==> config.mk <==
export PLATFORM = ihp-sg13g2
export DESIGN_NAME = inst_fetch
export DESIGN_NICKNAME = d
export VERILOG_FILES = /design/src/rtl/inst_fetch.sv
export SDC_FILE = /design/constraint.sdc
export NUM_CORES = 1
export LEC_CHECK = 0
export ABC_CLOCK_PERIOD_IN_PS = 2300
export BUFFER_PORTS_ARGS = -buffer_cell sg13g2_buf_4
export CAP_MARGIN = 20
export CORE_MARGIN = 18
export CORE_UTILIZATION = 60
export DETAILED_ROUTE_END_ITERATION = 10
export PLACE_DENSITY = 0.95
export SLEW_MARGIN = 10
export SYNTH_ARGS = -nofsm -noshare
export SYNTH_HDL_FRONTEND = slang
export SYNTH_SLANG_ARGS = --single-unit
==> constraint.sdc <==
create_clock -name clk -period 2.3 [get_ports clk]
set_input_delay 0.575 -clock clk [delete_from_list [all_inputs] [get_ports clk]]
set_output_delay 0.575 -clock clk [all_outputs]
set_load 0.005 [all_outputs]
==> src/rtl/inst_fetch.sv <==
// Fetch stage: drives the instruction memory and buffers {inst, pc} in a 2-entry FIFO for decode.
// Request in N, word on IM_out in N+1, visible to decode in N+2; a credit check stops issue when the FIFO could overflow.
module inst_fetch #(
  parameter int                ADSize   = 16,
  parameter int                DASize   = 32,
  parameter logic [ADSize-1:0] RESET_PC = '0
) (
  input  logic              clk,
  input  logic              rst,
  input  logic              fetch_en,
  output logic              IM_enable,
  output logic              IM_write,
  output logic [ADSize-1:0] IM_address,
  output logic [DASize-1:0] IM_in,
  input  logic [DASize-1:0] IM_out,
  output logic              inst_valid,
  output logic [DASize-1:0] inst_out,
  output logic [ADSize-1:0] inst_pc,
  input  logic              inst_ready,
  input  logic              br_valid,
  input  logic [ADSize-1:0] br_target
);

  localparam logic [ADSize-1:0] PC_STEP = {{(ADSize-1){1'b0}}, 1'b1};

  logic [ADSize-1:0] r_pc;
  logic [ADSize-1:0] r_req_addr;
  logic              r_pending;
  logic              r_kill;
  logic [1:0]        r_count;
  logic              r_head;
  logic              r_tail;
  logic [DASize-1:0] r_inst [2];
  logic [ADSize-1:0] r_ipc  [2];

  logic              w_pop;
  logic              w_push;
  logic              w_issue;
  logic [2:0]        w_credit;
  logic [ADSize-1:0] w_addr;

  // A redirect voids any pop in the same cycle so decode never consumes a wrong-path word.
  assign w_pop    = (r_count != 2'd0) && inst_ready && !br_valid;
  assign w_credit = {1'b0, r_count} + {2'b00, r_pending} - {2'b00, w_pop};
  assign w_issue  = fetch_en && !rst && (br_valid || (w_credit < 3'd2));
  assign w_addr   = br_valid ? br_target : r_pc;
  assign w_push   = r_pending && !r_kill && !br_valid;

  assign IM_enable  = w_issue;
  assign IM_write   = 1'b0;
  assign IM_in      = '0;
  assign IM_address = rst ? RESET_PC : w_addr;

  assign inst_valid = (r_count != 2'd0);
  assign inst_out   = r_inst[r_head];
  assign inst_pc    = r_ipc[r_head];

  always_ff @(posedge clk) begin
    if (rst) begin
      r_pc       <= RESET_PC;
      r_req_addr <= RESET_PC;
      r_pending  <= 1'b0;
      r_kill     <= 1'b1;
      r_count    <= 2'd0;
      r_head     <= 1'b0;
      r_tail     <= 1'b0;
      for (int i = 0; i < 2; i++) begin
        r_inst[i] <= '0;
        r_ipc[i]  <= '0;
      end
    end else begin
      r_pending <= w_issue;
      r_kill    <= 1'b0;

      if (w_issue) begin
        r_pc       <= w_addr + PC_STEP;
        r_req_addr <= w_addr;
      end else if (br_valid) begin
        r_pc <= br_target;
      end

      if (br_valid) begin
        r_count <= 2'd0;
        r_head  <= 1'b0;
        r_tail  <= 1'b0;
      end else begin
        if (w_push) begin
          r_inst[r_tail] <= IM_out;
          r_ipc[r_tail]  <= r_req_addr;
          r_tail         <= ~r_tail;
        end
        if (w_pop) begin
          r_head <= ~r_head;
        end
        r_count <= r_count + {1'b0, w_push} - {1'b0, w_pop};
      end
    end
  end

endmodule

==> results of run 1 <==
[synthesized netlist by cell type]
| cell | count | share of area [%] |
|---|---|---|
| and3_1 | 8 | 0.82 |
| nor2b_1 | 14 | 1.0 |
| tiehi | 1 | 0.058 |
| buf_4 | 1 | 0.12 |
| a21oi_1 | 59 | 4.3 |
| and4_1 | 3 | 0.35 |
| or2_1 | 2 | 0.15 |
| buf_16 | 2 | 0.73 |
| nand2_1 | 203 | 12 |
| nor3_1 | 23 | 1.7 |
| and2_1 | 14 | 1.0 |
| nand2b_1 | 3 | 0.22 |
| nand4_1 | 3 | 0.26 |
| a21o_1 | 7 | 0.71 |
| xnor2_1 | 2 | 0.23 |
| dfrbpq_1 | 135 | 53 |
| nor2_1 | 44 | 2.6 |
| nand3b_1 | 2 | 0.20 |
| tielo | 1 | 0.058 |
| buf_1 | 77 | 4.5 |
| inv_1 | 6 | 0.26 |
| o21ai_1 | 51 | 3.7 |
| buf_2 | 11 | 0.80 |
| xor2_1 | 1 | 0.12 |
| mux2_1 | 67 | 9.8 |
| nor4_1 | 6 | 0.53 |
| a22oi_1 | 2 | 0.17 |
| nand3_1 | 7 | 0.51 |
| nor3_2 | 1 | 0.13 |
[routing by layer]
metal | part of all wire, % | global-route usage [%] | vias up
Metal1 | - | - | 3057
Metal2 | 52 | 37.45 | 3189
Metal3 | 38 | 17.48 | 456
Metal4 | 10 | 1.769 | 6
Metal5 | 0.13 | 0 | -
[through the flow]
stage	utilization, %	total power, mW	instance area (um2)	hold slack [ps]
floorplan	-	3.456	13650	272.3
detailed placement	75.69	3.579	15190	288.5
finish	83.38	6.583	16740	294.5
CTS	83.38	6.549	16740	289.1
global placement	75.69	3.571	15190	283.7
global route	83.38	6.721	16740	294.8
[sequential cells by signal (all words and copies together) (netlist names), 2 cells and up, named ones only]
| register | cells |
|---|---|
| r_ipc | 32 |
| r_inst | 64 |
| r_count | 2 |
| r_pc | 16 |
| r_req_addr | 16 |
[layout make-up]
type / instances / area, um2
flip-flops and latches: 135 / 6613
multi-input cells: 522 / 5017
fillers: 624 / 3337
repair buffers: 193 / 2312
clock buffers: 49 / 1504
tie cells: 168 / 1219
clock inverters: 7 / 38.10
inverters: 6 / 32.66
[report_power, final]
part / switching [mW] / internal (mW)
sequential: 0.0243 / 3.24
combinational: 0.187 / 0.137
clock: 0.922 / 2.07
total: 1.13 / 5.45
[kinds of logic after synthesis]
kind of cell    count (synthesis)
mux                            67
simple gates                  333
xor+xnor                        3
buf+inv                        97
flops                         135
compound gates                119
other cells                     2
[worst min-delay path by stage]
| stage | to | slack (ps) | cells after the start |
|---|---|---|---|
| floorplan | r_ipc[1][0] | 270 | 2 |
| global placement | r_ipc[1][8] | 280 | 2 |
| detailed placement | r_ipc[1][6] | 290 | 2 |
| CTS | r_ipc[1][8] | 290 | 2 |
| global route | r_ipc[1][1] | 290 | 2 |
| finish | r_inst[0][19] | 290 | 2 |
[worst max-delay path, delay by kind of cell, from the launching register on]
kind / cells / cell delay (ps)
buf+inv: 3 / 590
flops: 1 / 320
mux: 1 / 250
==> flow_results.xml, run 1 <==
<?xml version="1.0" encoding="UTF-8"?>
<metrics>
  <group name="synth">
    <metric name="synth_cells" unit="">756</metric>
    <metric name="yosys_cell_types" unit="">29</metric>
    <metric name="largest_family_of_logic_cells_by_synthesized_area" unit="">simple AND/OR/NAND/NOR gates</metric>
    <metric name="post_synth_and_or_nand_nor_area_fraction" unit="%">21.29</metric>
    <metric name="syn-cell-area" unit="um2">12440</metric>
    <metric name="muxShareOfSynthArea" unit="%">9.771</metric>
    <metric name="synthXorXnorAreaFrac" unit="%">0.3500</metric>
    <metric name="ys_seq_area_share" unit="%">53.16</metric>
    <metric name="avgSynthCellArea" unit="um2">16.46</metric>
    <metric name="area_fraction_in_compound_gates_after_synthesis" unit="%">8.910</metric>
    <metric name="ys_seq_elements" unit="">135</metric>
    <metric name="yosysWarnings" unit="">1</metric>
  </group>
  <group name="drt">
    <metric name="wl_metal2" unit="mm">17.01</metric>
    <metric name="vias" unit="">6708</metric>
    <metric name="metal3_length" unit="mm">12.30</metric>
    <metric name="route.metal4.wl" unit="mm">3.276</metric>
    <metric name="finalWirelength" unit="mm">32.64</metric>
    <metric name="number_of_detailed_routing_iterations_run_before_antenna_repair" unit="">5</metric>
    <metric name="dr.first_iter.drc_count" unit="">683</metric>
    <metric name="routed_via_density" unit="">6.211</metric>
    <metric name="routed_wire_length_per_instance" unit="um">30.22</metric>
    <metric name="postRouteAntennaNets" unit="">0</metric>
    <metric name="drc_errors" unit="">0</metric>
  </group>
  <group name="min_path">
    <metric name="hold_path_startpoint" unit="">r_inst[0][19]</metric>
    <metric name="timing.hold.worst.class" unit="">flop to flop</metric>
  </group>
  <group name="clock_tree">
    <metric name="inserted_clock_buffers" unit="">49</metric>
    <metric name="worstSkewPairLatency" unit="ps">370</metric>
    <metric name="hold_fix_buffers_cts" unit="">0</metric>
    <metric name="cts_post_setup_buffers_inserted" unit="">0</metric>
    <metric name="cts_max_path_buffers" unit="">3</metric>
    <metric name="tritoncts" unit="">done</metric>
    <metric name="root_buffer" unit="">buf_8</metric>
    <metric name="clock_sink_count" unit="">135</metric>
    <metric name="cts.repair.resized" unit="">0</metric>
    <metric name="h_tree_lvl_count" unit="">5</metric>
    <metric name="cts.reportedPaths.clkPinSlew" unit="ps">20</metric>
  </group>
  <group name="critical_path">
    <metric name="reg2reg_to" unit="">r_inst[1][15]</metric>
    <metric name="cp.arrival" unit="ps">1520</metric>
    <metric name="critPathSlowestCell" unit="">dfrbpq_1</metric>
    <metric name="timing.critical_path.required" unit="ps">1730</metric>
    <metric name="timing.critical_path.from_type" unit="">flop</metric>
    <metric name="cp_common_cell" unit="">buf_1</metric>
    <metric name="critPathKind" unit="">flop to output port</metric>
    <metric name="crit_end" unit="">inst_pc[6]</metric>
    <metric name="worstRegToRegCells" unit="">6</metric>
    <metric name="reg2reg_from" unit="">r_pending</metric>
    <metric name="reg2reg_setup_slack" unit="ps">640</metric>
    <metric name="worst_path_cell_trace" unit="">buf_1 &gt; buf_1 &gt; mux2_1 &gt; buf_4</metric>
    <metric name="critical_path.endpoint_type" unit="">output port</metric>
    <metric name="max_stage_delay" unit="ps">320</metric>
    <metric name="worst-path-max-fanout" unit="">8</metric>
  </group>
  <group name="layout">
    <metric name="final-instance-count-excl-fill" unit="">1080</metric>
    <metric name="n_antenna_cell" unit="">0</metric>
    <metric name="synthToLayoutAreaGrowth" unit="%">34.52</metric>
    <metric name="number_of_nets_at_the_end_of_the_flow" unit="">1128</metric>
    <metric name="layout_common_cells" unit="">nand2_1, dfrbpq_1, tiehi</metric>
    <metric name="commonest_non_fill_non_tap_cell_in_the_layout" unit="">nand2_1</metric>
    <metric name="final_layout_size_suffix_gt1_share" unit="%">16.85</metric>
  </group>
  <group name="placed_design">
    <metric name="place.gp.congestion" unit="">0.5134</metric>
    <metric name="half_perimeter_wire_length_of_the_detailed_placement_result" unit="mm">19.71</metric>
    <metric name="dp.cells" unit="">1024</metric>
    <metric name="place_ws" unit="ps">302.6</metric>
    <metric name="placement.io_buffers" unit="">118</metric>
  </group>
  <group name="sta">
    <metric name="setup_viol" unit="">0</metric>
    <metric name="fanout_violations" unit="">1</metric>
    <metric name="fin_crit_sh" unit="%">91.15</metric>
    <metric name="fin_skew" unit="ps">16.85</metric>
    <metric name="rsz0062_at_grt" unit="">no</metric>
    <metric name="finalMaxSlewViolations" unit="">0</metric>
    <metric name="worst_slew_pin_slew" unit="ps">751.2</metric>
    <metric name="worst_setup_margin" unit="ps">203.6</metric>
    <metric name="setup_tns" unit="ps">0</metric>
    <metric name="final_hold_violations" unit="">0</metric>
    <metric name="min_period" unit="ps">2096</metric>
    <metric name="slew_headroom" unit="%">70.04</metric>
    <metric name="achievable-frequency" unit="MHz">477.0</metric>
  </group>
  <group name="power">
    <metric name="power.leakage" unit="nW">364.6</metric>
    <metric name="ir_drop" unit="V">0.01179</metric>
    <metric name="powerDensity" unit="nW/um2">393.3</metric>
  </group>
  <group name="global_routing">
    <metric name="grt_max_degree" unit="">17</metric>
    <metric name="grt_antenna_before_repair" unit="">0</metric>
    <metric name="grt-ovfl-total" unit="">0</metric>
    <metric name="grt_pass1_wl" unit="mm">49.92</metric>
    <metric name="first_global_vias" unit="">6683</metric>
    <metric name="grt_util_all_layers" unit="%">13.50</metric>
  </group>
  <group name="floorplanning">
    <metric name="die_area" unit="um2">32400</metric>
    <metric name="design.core.area" unit="um2">20070</metric>
    <metric name="i_o_pins" unit="">152</metric>
    <metric name="tap-cell-count" unit="">0</metric>
    <metric name="die-height" unit="um">180</metric>
    <metric name="die_w" unit="um">180</metric>
    <metric name="rows" unit="">37</metric>
    <metric name="initial_utilization" unit="%">61.98</metric>
  </group>
  <group name="flow_run">
    <metric name="max-cap-violations" unit="">0</metric>
  </group>
  <group name="status">
    <metric name="violations" unit="">max-fanout violations</metric>
    <metric name="status" unit="">finished with violations</metric>
  </group>
</metrics>
(Power assumes the default switching activity.)
==> run 2: changes to the inputs <==
--- a/config.mk
+++ b/config.mk
@@ -5,9 +5,9 @@
 export SDC_FILE = /design/constraint.sdc
 export NUM_CORES = 1
 export LEC_CHECK = 0
-export ABC_CLOCK_PERIOD_IN_PS = 2300
 export BUFFER_PORTS_ARGS = -buffer_cell sg13g2_buf_4
 export CAP_MARGIN = 20
+export CORE_ASPECT_RATIO = 0.6
 export CORE_MARGIN = 18
 export CORE_UTILIZATION = 60
 export DETAILED_ROUTE_END_ITERATION = 10
==> flow_results.xml, run 2 (same netlist as run 1, synthesis figures left out) <==
<?xml version="1.0" encoding="UTF-8"?>
<metrics>
  <group name="power">
    <metric name="seq_power_share" unit="%">50.3</metric>
    <metric name="powerDensity" unit="nW/um2">389.2</metric>
    <metric name="ir_drop" unit="V">0.004511</metric>
    <metric name="cellInternalPower" unit="mW">5.448</metric>
    <metric name="clock_power_share" unit="%">44.9</metric>
    <metric name="power.leakage" unit="nW">364.7</metric>
    <metric name="p_comb_share" unit="%">4.8</metric>
    <metric name="total_power" unit="mW">6.505</metric>
    <metric name="net-switching-power" unit="mW">1.056</metric>
    <metric name="sw_frac_of_total" unit="%">16.23</metric>
  </group>
  <group name="layout">
    <metric name="final.fill_count" unit="">714</metric>
    <metric name="largestRegisters" unit="">r_inst: 64 flops, r_ipc: 32 flops</metric>
    <metric name="largest_register_ffs" unit="">64</metric>
    <metric name="area_of_the_multi_input_gates" unit="um2">5017</metric>
    <metric name="utilization" unit="%">82.29</metric>
    <metric name="final_cell_area" unit="um2">16710</metric>
    <metric name="final_layout_size_suffix_gt1_share" unit="%">15.80</metric>
    <metric name="layout_common_cells" unit="">nand2_1, dfrbpq_1, tiehi</metric>
    <metric name="commonest_non_fill_non_tap_cell_in_the_layout" unit="">nand2_1</metric>
    <metric name="seq_area" unit="um2">6613</metric>
    <metric name="number_of_nets_at_the_end_of_the_flow" unit="">1130</metric>
    <metric name="top_register" unit="">r_inst</metric>
    <metric name="n_antenna_cell" unit="">0</metric>
    <metric name="synthToLayoutAreaGrowth" unit="%">34.33</metric>
  </group>
  <group name="clock_tree">
    <metric name="h_tree_lvl_count" unit="">5</metric>
    <metric name="worstSkewPairLatency" unit="ps">370</metric>
    <metric name="cts_post_setup_buffers_inserted" unit="">0</metric>
    <metric name="tritoncts" unit="">done</metric>
    <metric name="cts.reportedPaths.clkPinSlew" unit="ps">20</metric>
    <metric name="cts.repair.resized" unit="">0</metric>
    <metric name="clock_sink_count" unit="">135</metric>
    <metric name="cts_max_path_buffers" unit="">3</metric>
    <metric name="root_buffer" unit="">buf_8</metric>
    <metric name="hold_fix_buffers_cts" unit="">0</metric>
    <metric name="inserted_clock_buffers" unit="">49</metric>
  </group>
  <group name="floorplanning">
    <metric name="die-height" unit="um">147.5</metric>
    <metric name="die_area" unit="um2">32740</metric>
    <metric name="rows" unit="">29</metric>
    <metric name="die_w" unit="um">221.9</metric>
    <metric name="initial_utilization" unit="%">61.26</metric>
    <metric name="tap-cell-count" unit="">0</metric>
    <metric name="i_o_pins" unit="">152</metric>
    <metric name="design.core.area" unit="um2">20310</metric>
  </group>
  <group name="placed_design">
    <metric name="half_perimeter_wire_length_of_the_detailed_placement_result" unit="mm">20.94</metric>
    <metric name="placed_area" unit="um2">15170</metric>
    <metric name="place.gp.congestion" unit="">0.5423</metric>
    <metric name="placement.io_buffers" unit="">118</metric>
  </group>
  <group name="sta">
    <metric name="min_period" unit="ps">2002</metric>
    <metric name="setup_viol" unit="">0</metric>
    <metric name="setup_tns" unit="ps">0</metric>
    <metric name="fin_crit_sh" unit="%">87.02</metric>
    <metric name="worst_slew_pin_slew" unit="ps">354.3</metric>
    <metric name="slew_headroom" unit="%">85.87</metric>
    <metric name="fanout_violations" unit="">1</metric>
    <metric name="finalMaxSlewViolations" unit="">0</metric>
    <metric name="final_hold_violations" unit="">0</metric>
    <metric name="fin_skew" unit="ps">8.064</metric>
    <metric name="fin_worst_hold_slack" unit="ps">296.0</metric>
    <metric name="rsz0062_at_grt" unit="">no</metric>
    <metric name="achievable-frequency" unit="MHz">499.6</metric>
  </group>
  <group name="global_routing">
    <metric name="grt_util_all_layers" unit="%">11.40</metric>
    <metric name="grt-ovfl-total" unit="">0</metric>
    <metric name="grt_max_degree" unit="">17</metric>
    <metric name="first_global_vias" unit="">6277</metric>
    <metric name="grt_antenna_before_repair" unit="">0</metric>
    <metric name="grt_pass1_wl" unit="mm">43.30</metric>
  </group>
  <group name="drt">
    <metric name="vias" unit="">6003</metric>
    <metric name="number_of_detailed_routing_iterations_run_before_antenna_repair" unit="">5</metric>
    <metric name="postRouteAntennaNets" unit="">0</metric>
    <metric name="dr.first_iter.drc_count" unit="">339</metric>
    <metric name="routed_via_density" unit="">5.548</metric>
    <metric name="finalWirelength" unit="mm">28.16</metric>
    <metric name="drc_errors" unit="">0</metric>
    <metric name="routed_wire_length_per_instance" unit="um">26.02</metric>
  </group>
  <group name="critical_path">
    <metric name="critical_path.endpoint_type" unit="">output port</metric>
    <metric name="timing.critical_path.from_type" unit="">primary input</metric>
    <metric name="timing.critical_path.required" unit="ps">1730</metric>
    <metric name="cp.arrival" unit="ps">1430</metric>
    <metric name="critPathKind" unit="">primary input to output port</metric>
    <metric name="worst-path-max-fanout" unit="">8</metric>
  </group>
  <group name="status">
    <metric name="violations" unit="">max-fanout violations</metric>
    <metric name="status" unit="">finished with violations</metric>
  </group>
  <group name="min_path">
    <metric name="timing.hold.worst.class" unit="">flop to flop</metric>
  </group>
  <group name="flow_run">
    <metric name="max-cap-violations" unit="">0</metric>
  </group>
</metrics>
[run 2: changes by cell type in the layout (fill, tap and decap cells not counted), sizes merged]
cell,delta
buf,+2
[run 2: per-stage QoR]
stage,cells,worst slack (ps)
after CTS,1082,302.4
after detailed placement,1026,315.2
final,1082,298.4
after global placement,1026,352.7
after global routing,1082,201.6
after floorplan,922,522.5
[run 2: power groups by stage]
stage               combinational [mW]  sequential (mW)  clock, mW
floorplan                        0.175             3.28          0
global placement                 0.286             3.29          0
detailed placement               0.295             3.29          0
CTS                              0.301             3.27       2.93
global route                     0.344             3.27       3.05
finish                           0.314             3.27       2.92
[run 2: layout make-up]
cell class | instances | share of cell area, %
flip-flops and latches | 135 | 39.57
multi-input cells | 522 | 30.02
repair buffers | 195 | 13.69
clock buffers | 49 | 9.000
tie cells | 168 | 7.296
clock inverters | 7 | 0.2280
inverters | 6 | 0.1954
[run 2: path summary, 6_finish.rpt]
path	start	cells after the start	end	slack (ps)
max reg2reg	r_pending	6	r_ipc[0][14]	880
max	br_valid	6	IM_enable	300
min reg2reg	r_ipc[1][2]	2	r_ipc[1][2]	300
min	r_ipc[1][2]	2	r_ipc[1][2]	300
[run 2: layer usage]
metal / routed length (um) / part of all wire [%] / vias to the layer above / global-route usage, %
Metal4: 983 / 3.5 / 2 / 0.1488
Metal5: 4 / 0.014 / - / 0
Metal1: - / - / 3068 / -
Metal3: 12340 / 44 / 175 / 18.15
Metal2: 14830 / 53 / 2758 / 28.40
[run 2: worst max-delay path, cell delays in order]
cell and delay (ps):
buf_4 90, buf_1 130, nor2b_1 70, a21oi_1 190, and3_1 250, buf_4 130
==> run 3: changes to the inputs <==
--- a/config.mk
+++ b/config.mk
@@ -5,13 +5,14 @@
 export SDC_FILE = /design/constraint.sdc
 export NUM_CORES = 1
 export LEC_CHECK = 0
+export ABC_AREA = 1
 export BUFFER_PORTS_ARGS = -buffer_cell sg13g2_buf_4
 export CAP_MARGIN = 20
 export CORE_ASPECT_RATIO = 0.6
 export CORE_MARGIN = 18
-export CORE_UTILIZATION = 60
+export CORE_UTILIZATION = 59
 export DETAILED_ROUTE_END_ITERATION = 10
-export PLACE_DENSITY = 0.95
+export PLACE_DENSITY = 0.94
 export SLEW_MARGIN = 10
 export SYNTH_ARGS = -nofsm -noshare
 export SYNTH_HDL_FRONTEND = slang
==> flow_results.xml, run 3 <==
<?xml version="1.0" encoding="UTF-8"?>
<metrics>
  <group name="synth">
    <metric name="synth_cells" unit="">711</metric>
    <metric name="syn-cell-area" unit="um2">11700</metric>
    <metric name="yosysWarnings" unit="">1</metric>
    <metric name="ys_seq_elements" unit="">135</metric>
    <metric name="yosys.cell_count.top_type" unit="">dfrbpq_1</metric>
    <metric name="ys_seq_area_share" unit="%">56.53</metric>
    <metric name="dominantRegCellSynth" unit="">dfrbpq_1</metric>
    <metric name="largest_family_of_logic_cells_by_synthesized_area" unit="">simple AND/OR/NAND/NOR gates</metric>
    <metric name="muxShareOfSynthArea" unit="%">7.444</metric>
    <metric name="area_fraction_in_compound_gates_after_synthesis" unit="%">10.92</metric>
    <metric name="netlist.top_cell.by_area" unit="">dfrbpq_1</metric>
    <metric name="avgSynthCellArea" unit="um2">16.45</metric>
    <metric name="yosys_cell_types" unit="">31</metric>
    <metric name="synthXorXnorAreaFrac" unit="%">0.2481</metric>
    <metric name="post_synth_and_or_nand_nor_area_fraction" unit="%">16.24</metric>
    <metric name="synth_commonest_cells" unit="">dfrbpq_1, o21ai_1, nand2_1</metric>
    <metric name="synth_top_cells_by_area" unit="">dfrbpq_1, o21ai_1, mux2_1</metric>
    <metric name="synth.top_cell.area_share" unit="%">56.53</metric>
  </group>
  <group name="layout">
    <metric name="number_of_nets_at_the_end_of_the_flow" unit="">1086</metric>
    <metric name="final_layout_size_suffix_gt1_share" unit="%">18.30</metric>
    <metric name="top_register" unit="">r_inst</metric>
    <metric name="final-instance-count-excl-fill" unit="">1038</metric>
    <metric name="largestRegisters" unit="">r_inst: 64 flops, r_ipc: 32 flops</metric>
    <metric name="synthToLayoutAreaGrowth" unit="%">37.19</metric>
    <metric name="layout_common_cells" unit="">dfrbpq_1, tiehi, buf_4</metric>
    <metric name="largest_register_ffs" unit="">64</metric>
    <metric name="n_antenna_cell" unit="">0</metric>
    <metric name="final_cell_area" unit="um2">16050</metric>
  </group>
  <group name="drt">
    <metric name="routed_via_density" unit="">5.589</metric>
    <metric name="metal3_length" unit="mm">11.33</metric>
    <metric name="finalWirelength" unit="mm">28.61</metric>
    <metric name="routed_wire_length_per_instance" unit="um">27.56</metric>
    <metric name="top_layer_used" unit="">Metal5</metric>
    <metric name="dr.first_iter.drc_count" unit="">435</metric>
    <metric name="number_of_detailed_routing_iterations_run_before_antenna_repair" unit="">4</metric>
    <metric name="vias" unit="">5801</metric>
    <metric name="route.metal4.wl" unit="mm">1.439</metric>
    <metric name="wl_metal2" unit="mm">15.78</metric>
    <metric name="drc_errors" unit="">0</metric>
    <metric name="postRouteAntennaNets" unit="">0</metric>
  </group>
  <group name="critical_path">
    <metric name="worst-path-max-fanout" unit="">8</metric>
    <metric name="critical_path.endpoint_type" unit="">output port</metric>
    <metric name="timing.critical_path.required" unit="ps">1730</metric>
    <metric name="critPathKind" unit="">primary input to output port</metric>
    <metric name="timing.critical_path.from_type" unit="">primary input</metric>
    <metric name="cp.arrival" unit="ps">1630</metric>
    <metric name="worstRegToRegCells" unit="">14</metric>
  </group>
  <group name="sta">
    <metric name="fin_skew" unit="ps">7.457</metric>
    <metric name="finalMaxSlewViolations" unit="">0</metric>
    <metric name="final_hold_violations" unit="">0</metric>
    <metric name="slew_headroom" unit="%">85.90</metric>
    <metric name="worst_slew_pin_slew" unit="ps">353.6</metric>
    <metric name="setup_viol" unit="">0</metric>
    <metric name="fin_crit_sh" unit="%">95.81</metric>
    <metric name="setup_tns" unit="ps">0</metric>
    <metric name="min_period" unit="ps">2204</metric>
    <metric name="achievable-frequency" unit="MHz">453.8</metric>
    <metric name="rsz0062_at_grt" unit="">no</metric>
    <metric name="fanout_violations" unit="">1</metric>
  </group>
  <group name="clock_tree">
    <metric name="cts.reportedPaths.clkPinSlew" unit="ps">30</metric>
    <metric name="inserted_clock_buffers" unit="">49</metric>
    <metric name="worstSkewPairLatency" unit="ps">370</metric>
    <metric name="root_buffer" unit="">buf_8</metric>
    <metric name="cts_max_path_buffers" unit="">3</metric>
    <metric name="clock_sink_count" unit="">135</metric>
    <metric name="tritoncts" unit="">done</metric>
    <metric name="h_tree_lvl_count" unit="">5</metric>
    <metric name="cts_post_setup_buffers_inserted" unit="">0</metric>
    <metric name="cts.repair.resized" unit="">0</metric>
    <metric name="hold_fix_buffers_cts" unit="">0</metric>
  </group>
  <group name="floorplanning">
    <metric name="die-height" unit="um">145.1</metric>
    <metric name="die_area" unit="um2">31600</metric>
    <metric name="design.core.area" unit="um2">19200</metric>
    <metric name="tap-cell-count" unit="">0</metric>
    <metric name="rows" unit="">28</metric>
    <metric name="die_w" unit="um">217.8</metric>
    <metric name="i_o_pins" unit="">152</metric>
    <metric name="initial_utilization" unit="%">60.92</metric>
  </group>
  <group name="status">
    <metric name="violations" unit="">max-fanout violations</metric>
    <metric name="status" unit="">finished with violations</metric>
  </group>
  <group name="global_routing">
    <metric name="grt_max_degree" unit="">17</metric>
    <metric name="grt-ovfl-total" unit="">0</metric>
    <metric name="grt_util_all_layers" unit="%">12.05</metric>
    <metric name="grt_antenna_before_repair" unit="">0</metric>
    <metric name="grt_pass1_wl" unit="mm">43.42</metric>
    <metric name="first_global_vias" unit="">5907</metric>
  </group>
  <group name="power">
    <metric name="powerDensity" unit="nW/um2">409.8</metric>
    <metric name="ir_drop" unit="V">0.01366</metric>
    <metric name="power.leakage" unit="nW">345.8</metric>
  </group>
  <group name="placed_design">
    <metric name="dp.cells" unit="">982</metric>
    <metric name="placed_area" unit="um2">14510</metric>
    <metric name="half_perimeter_wire_length_of_the_detailed_placement_result" unit="mm">19.82</metric>
    <metric name="place.gp.congestion" unit="">0.5236</metric>
    <metric name="placement.io_buffers" unit="">118</metric>
  </group>
  <group name="flow_run">
    <metric name="max-cap-violations" unit="">0</metric>
  </group>
  <group name="min_path">
    <metric name="timing.hold.worst.class" unit="">flop to flop</metric>
    <metric name="hold_depth" unit="">2</metric>
  </group>
</metrics>
-- run 3: kinds of logic after synthesis --
family / after synthesis
flip-flops: 135
buffers and inverters: 149
other: 2
XOR/XNOR: 2
multiplexers: 48
AND/OR/NAND/NOR: 236
AO/OA/AOI/OAI: 139
-- run 3: routing by layer --
| layer | GRT usage [%] | vias up |
|---|---|---|
| Metal1 | - | 2836 |
| Metal2 | 32.26 | 2727 |
| Metal3 | 17.07 | 233 |
| Metal4 | 0.7989 | 5 |
| Metal5 | 0 | - |
-- run 3: final timing paths --
check / startpoint / to / slack (ps)
max: br_valid / IM_address[12] / 100
min reg2reg: r_inst[0][19] / r_inst[0][19] / 290
min: r_inst[0][19] / r_inst[0][19] / 290
max reg2reg: r_count[0] / r_pc[14] / 460
-- run 3: worst max-delay path: stages --
cell	delay, ps
buf_4	100
buf_2	130
buf_2	140
buf_1	170
nor2_1	80
nand2b_1	160
nor2_1	140
buf_4	140
-- run 3: area by class of cell --
cell class / count / area [um2]
sequential: 135 / 6613
multi-input combinational: 425 / 4077
fill: 629 / 3153
timing repair buffer: 178 / 2170
clock buffer: 49 / 1504
tie: 168 / 1219
inverter: 76 / 428.2
clock inverter: 7 / 38.10
-- run 3: report_power, final --
part	total [mW]	internal, mW	switching, mW
Sequential	3.27	3.25	0.0158
Clock	2.96	2.07	0.895
Combinational	0.346	0.138	0.208
Total	6.58	5.46	1.12
-- run 3: per-stage QoR --
step | hold slack [ps] | setup WS [ps] | util [%] | power (mW)
2_1_floorplan | 267.6 | 545.8 | - | 3.466
3_3_place_gp | 277.0 | 249.2 | 75.55 | 3.597
3_5_place_dp | 280.8 | 172.5 | 75.55 | 3.607
4_1_cts | 288.8 | 138.7 | 83.58 | 6.560
5_1_grt | 297.7 | 25.45 | 83.58 | 6.748
6_report | 287.8 | 96.35 | 83.58 | 6.577
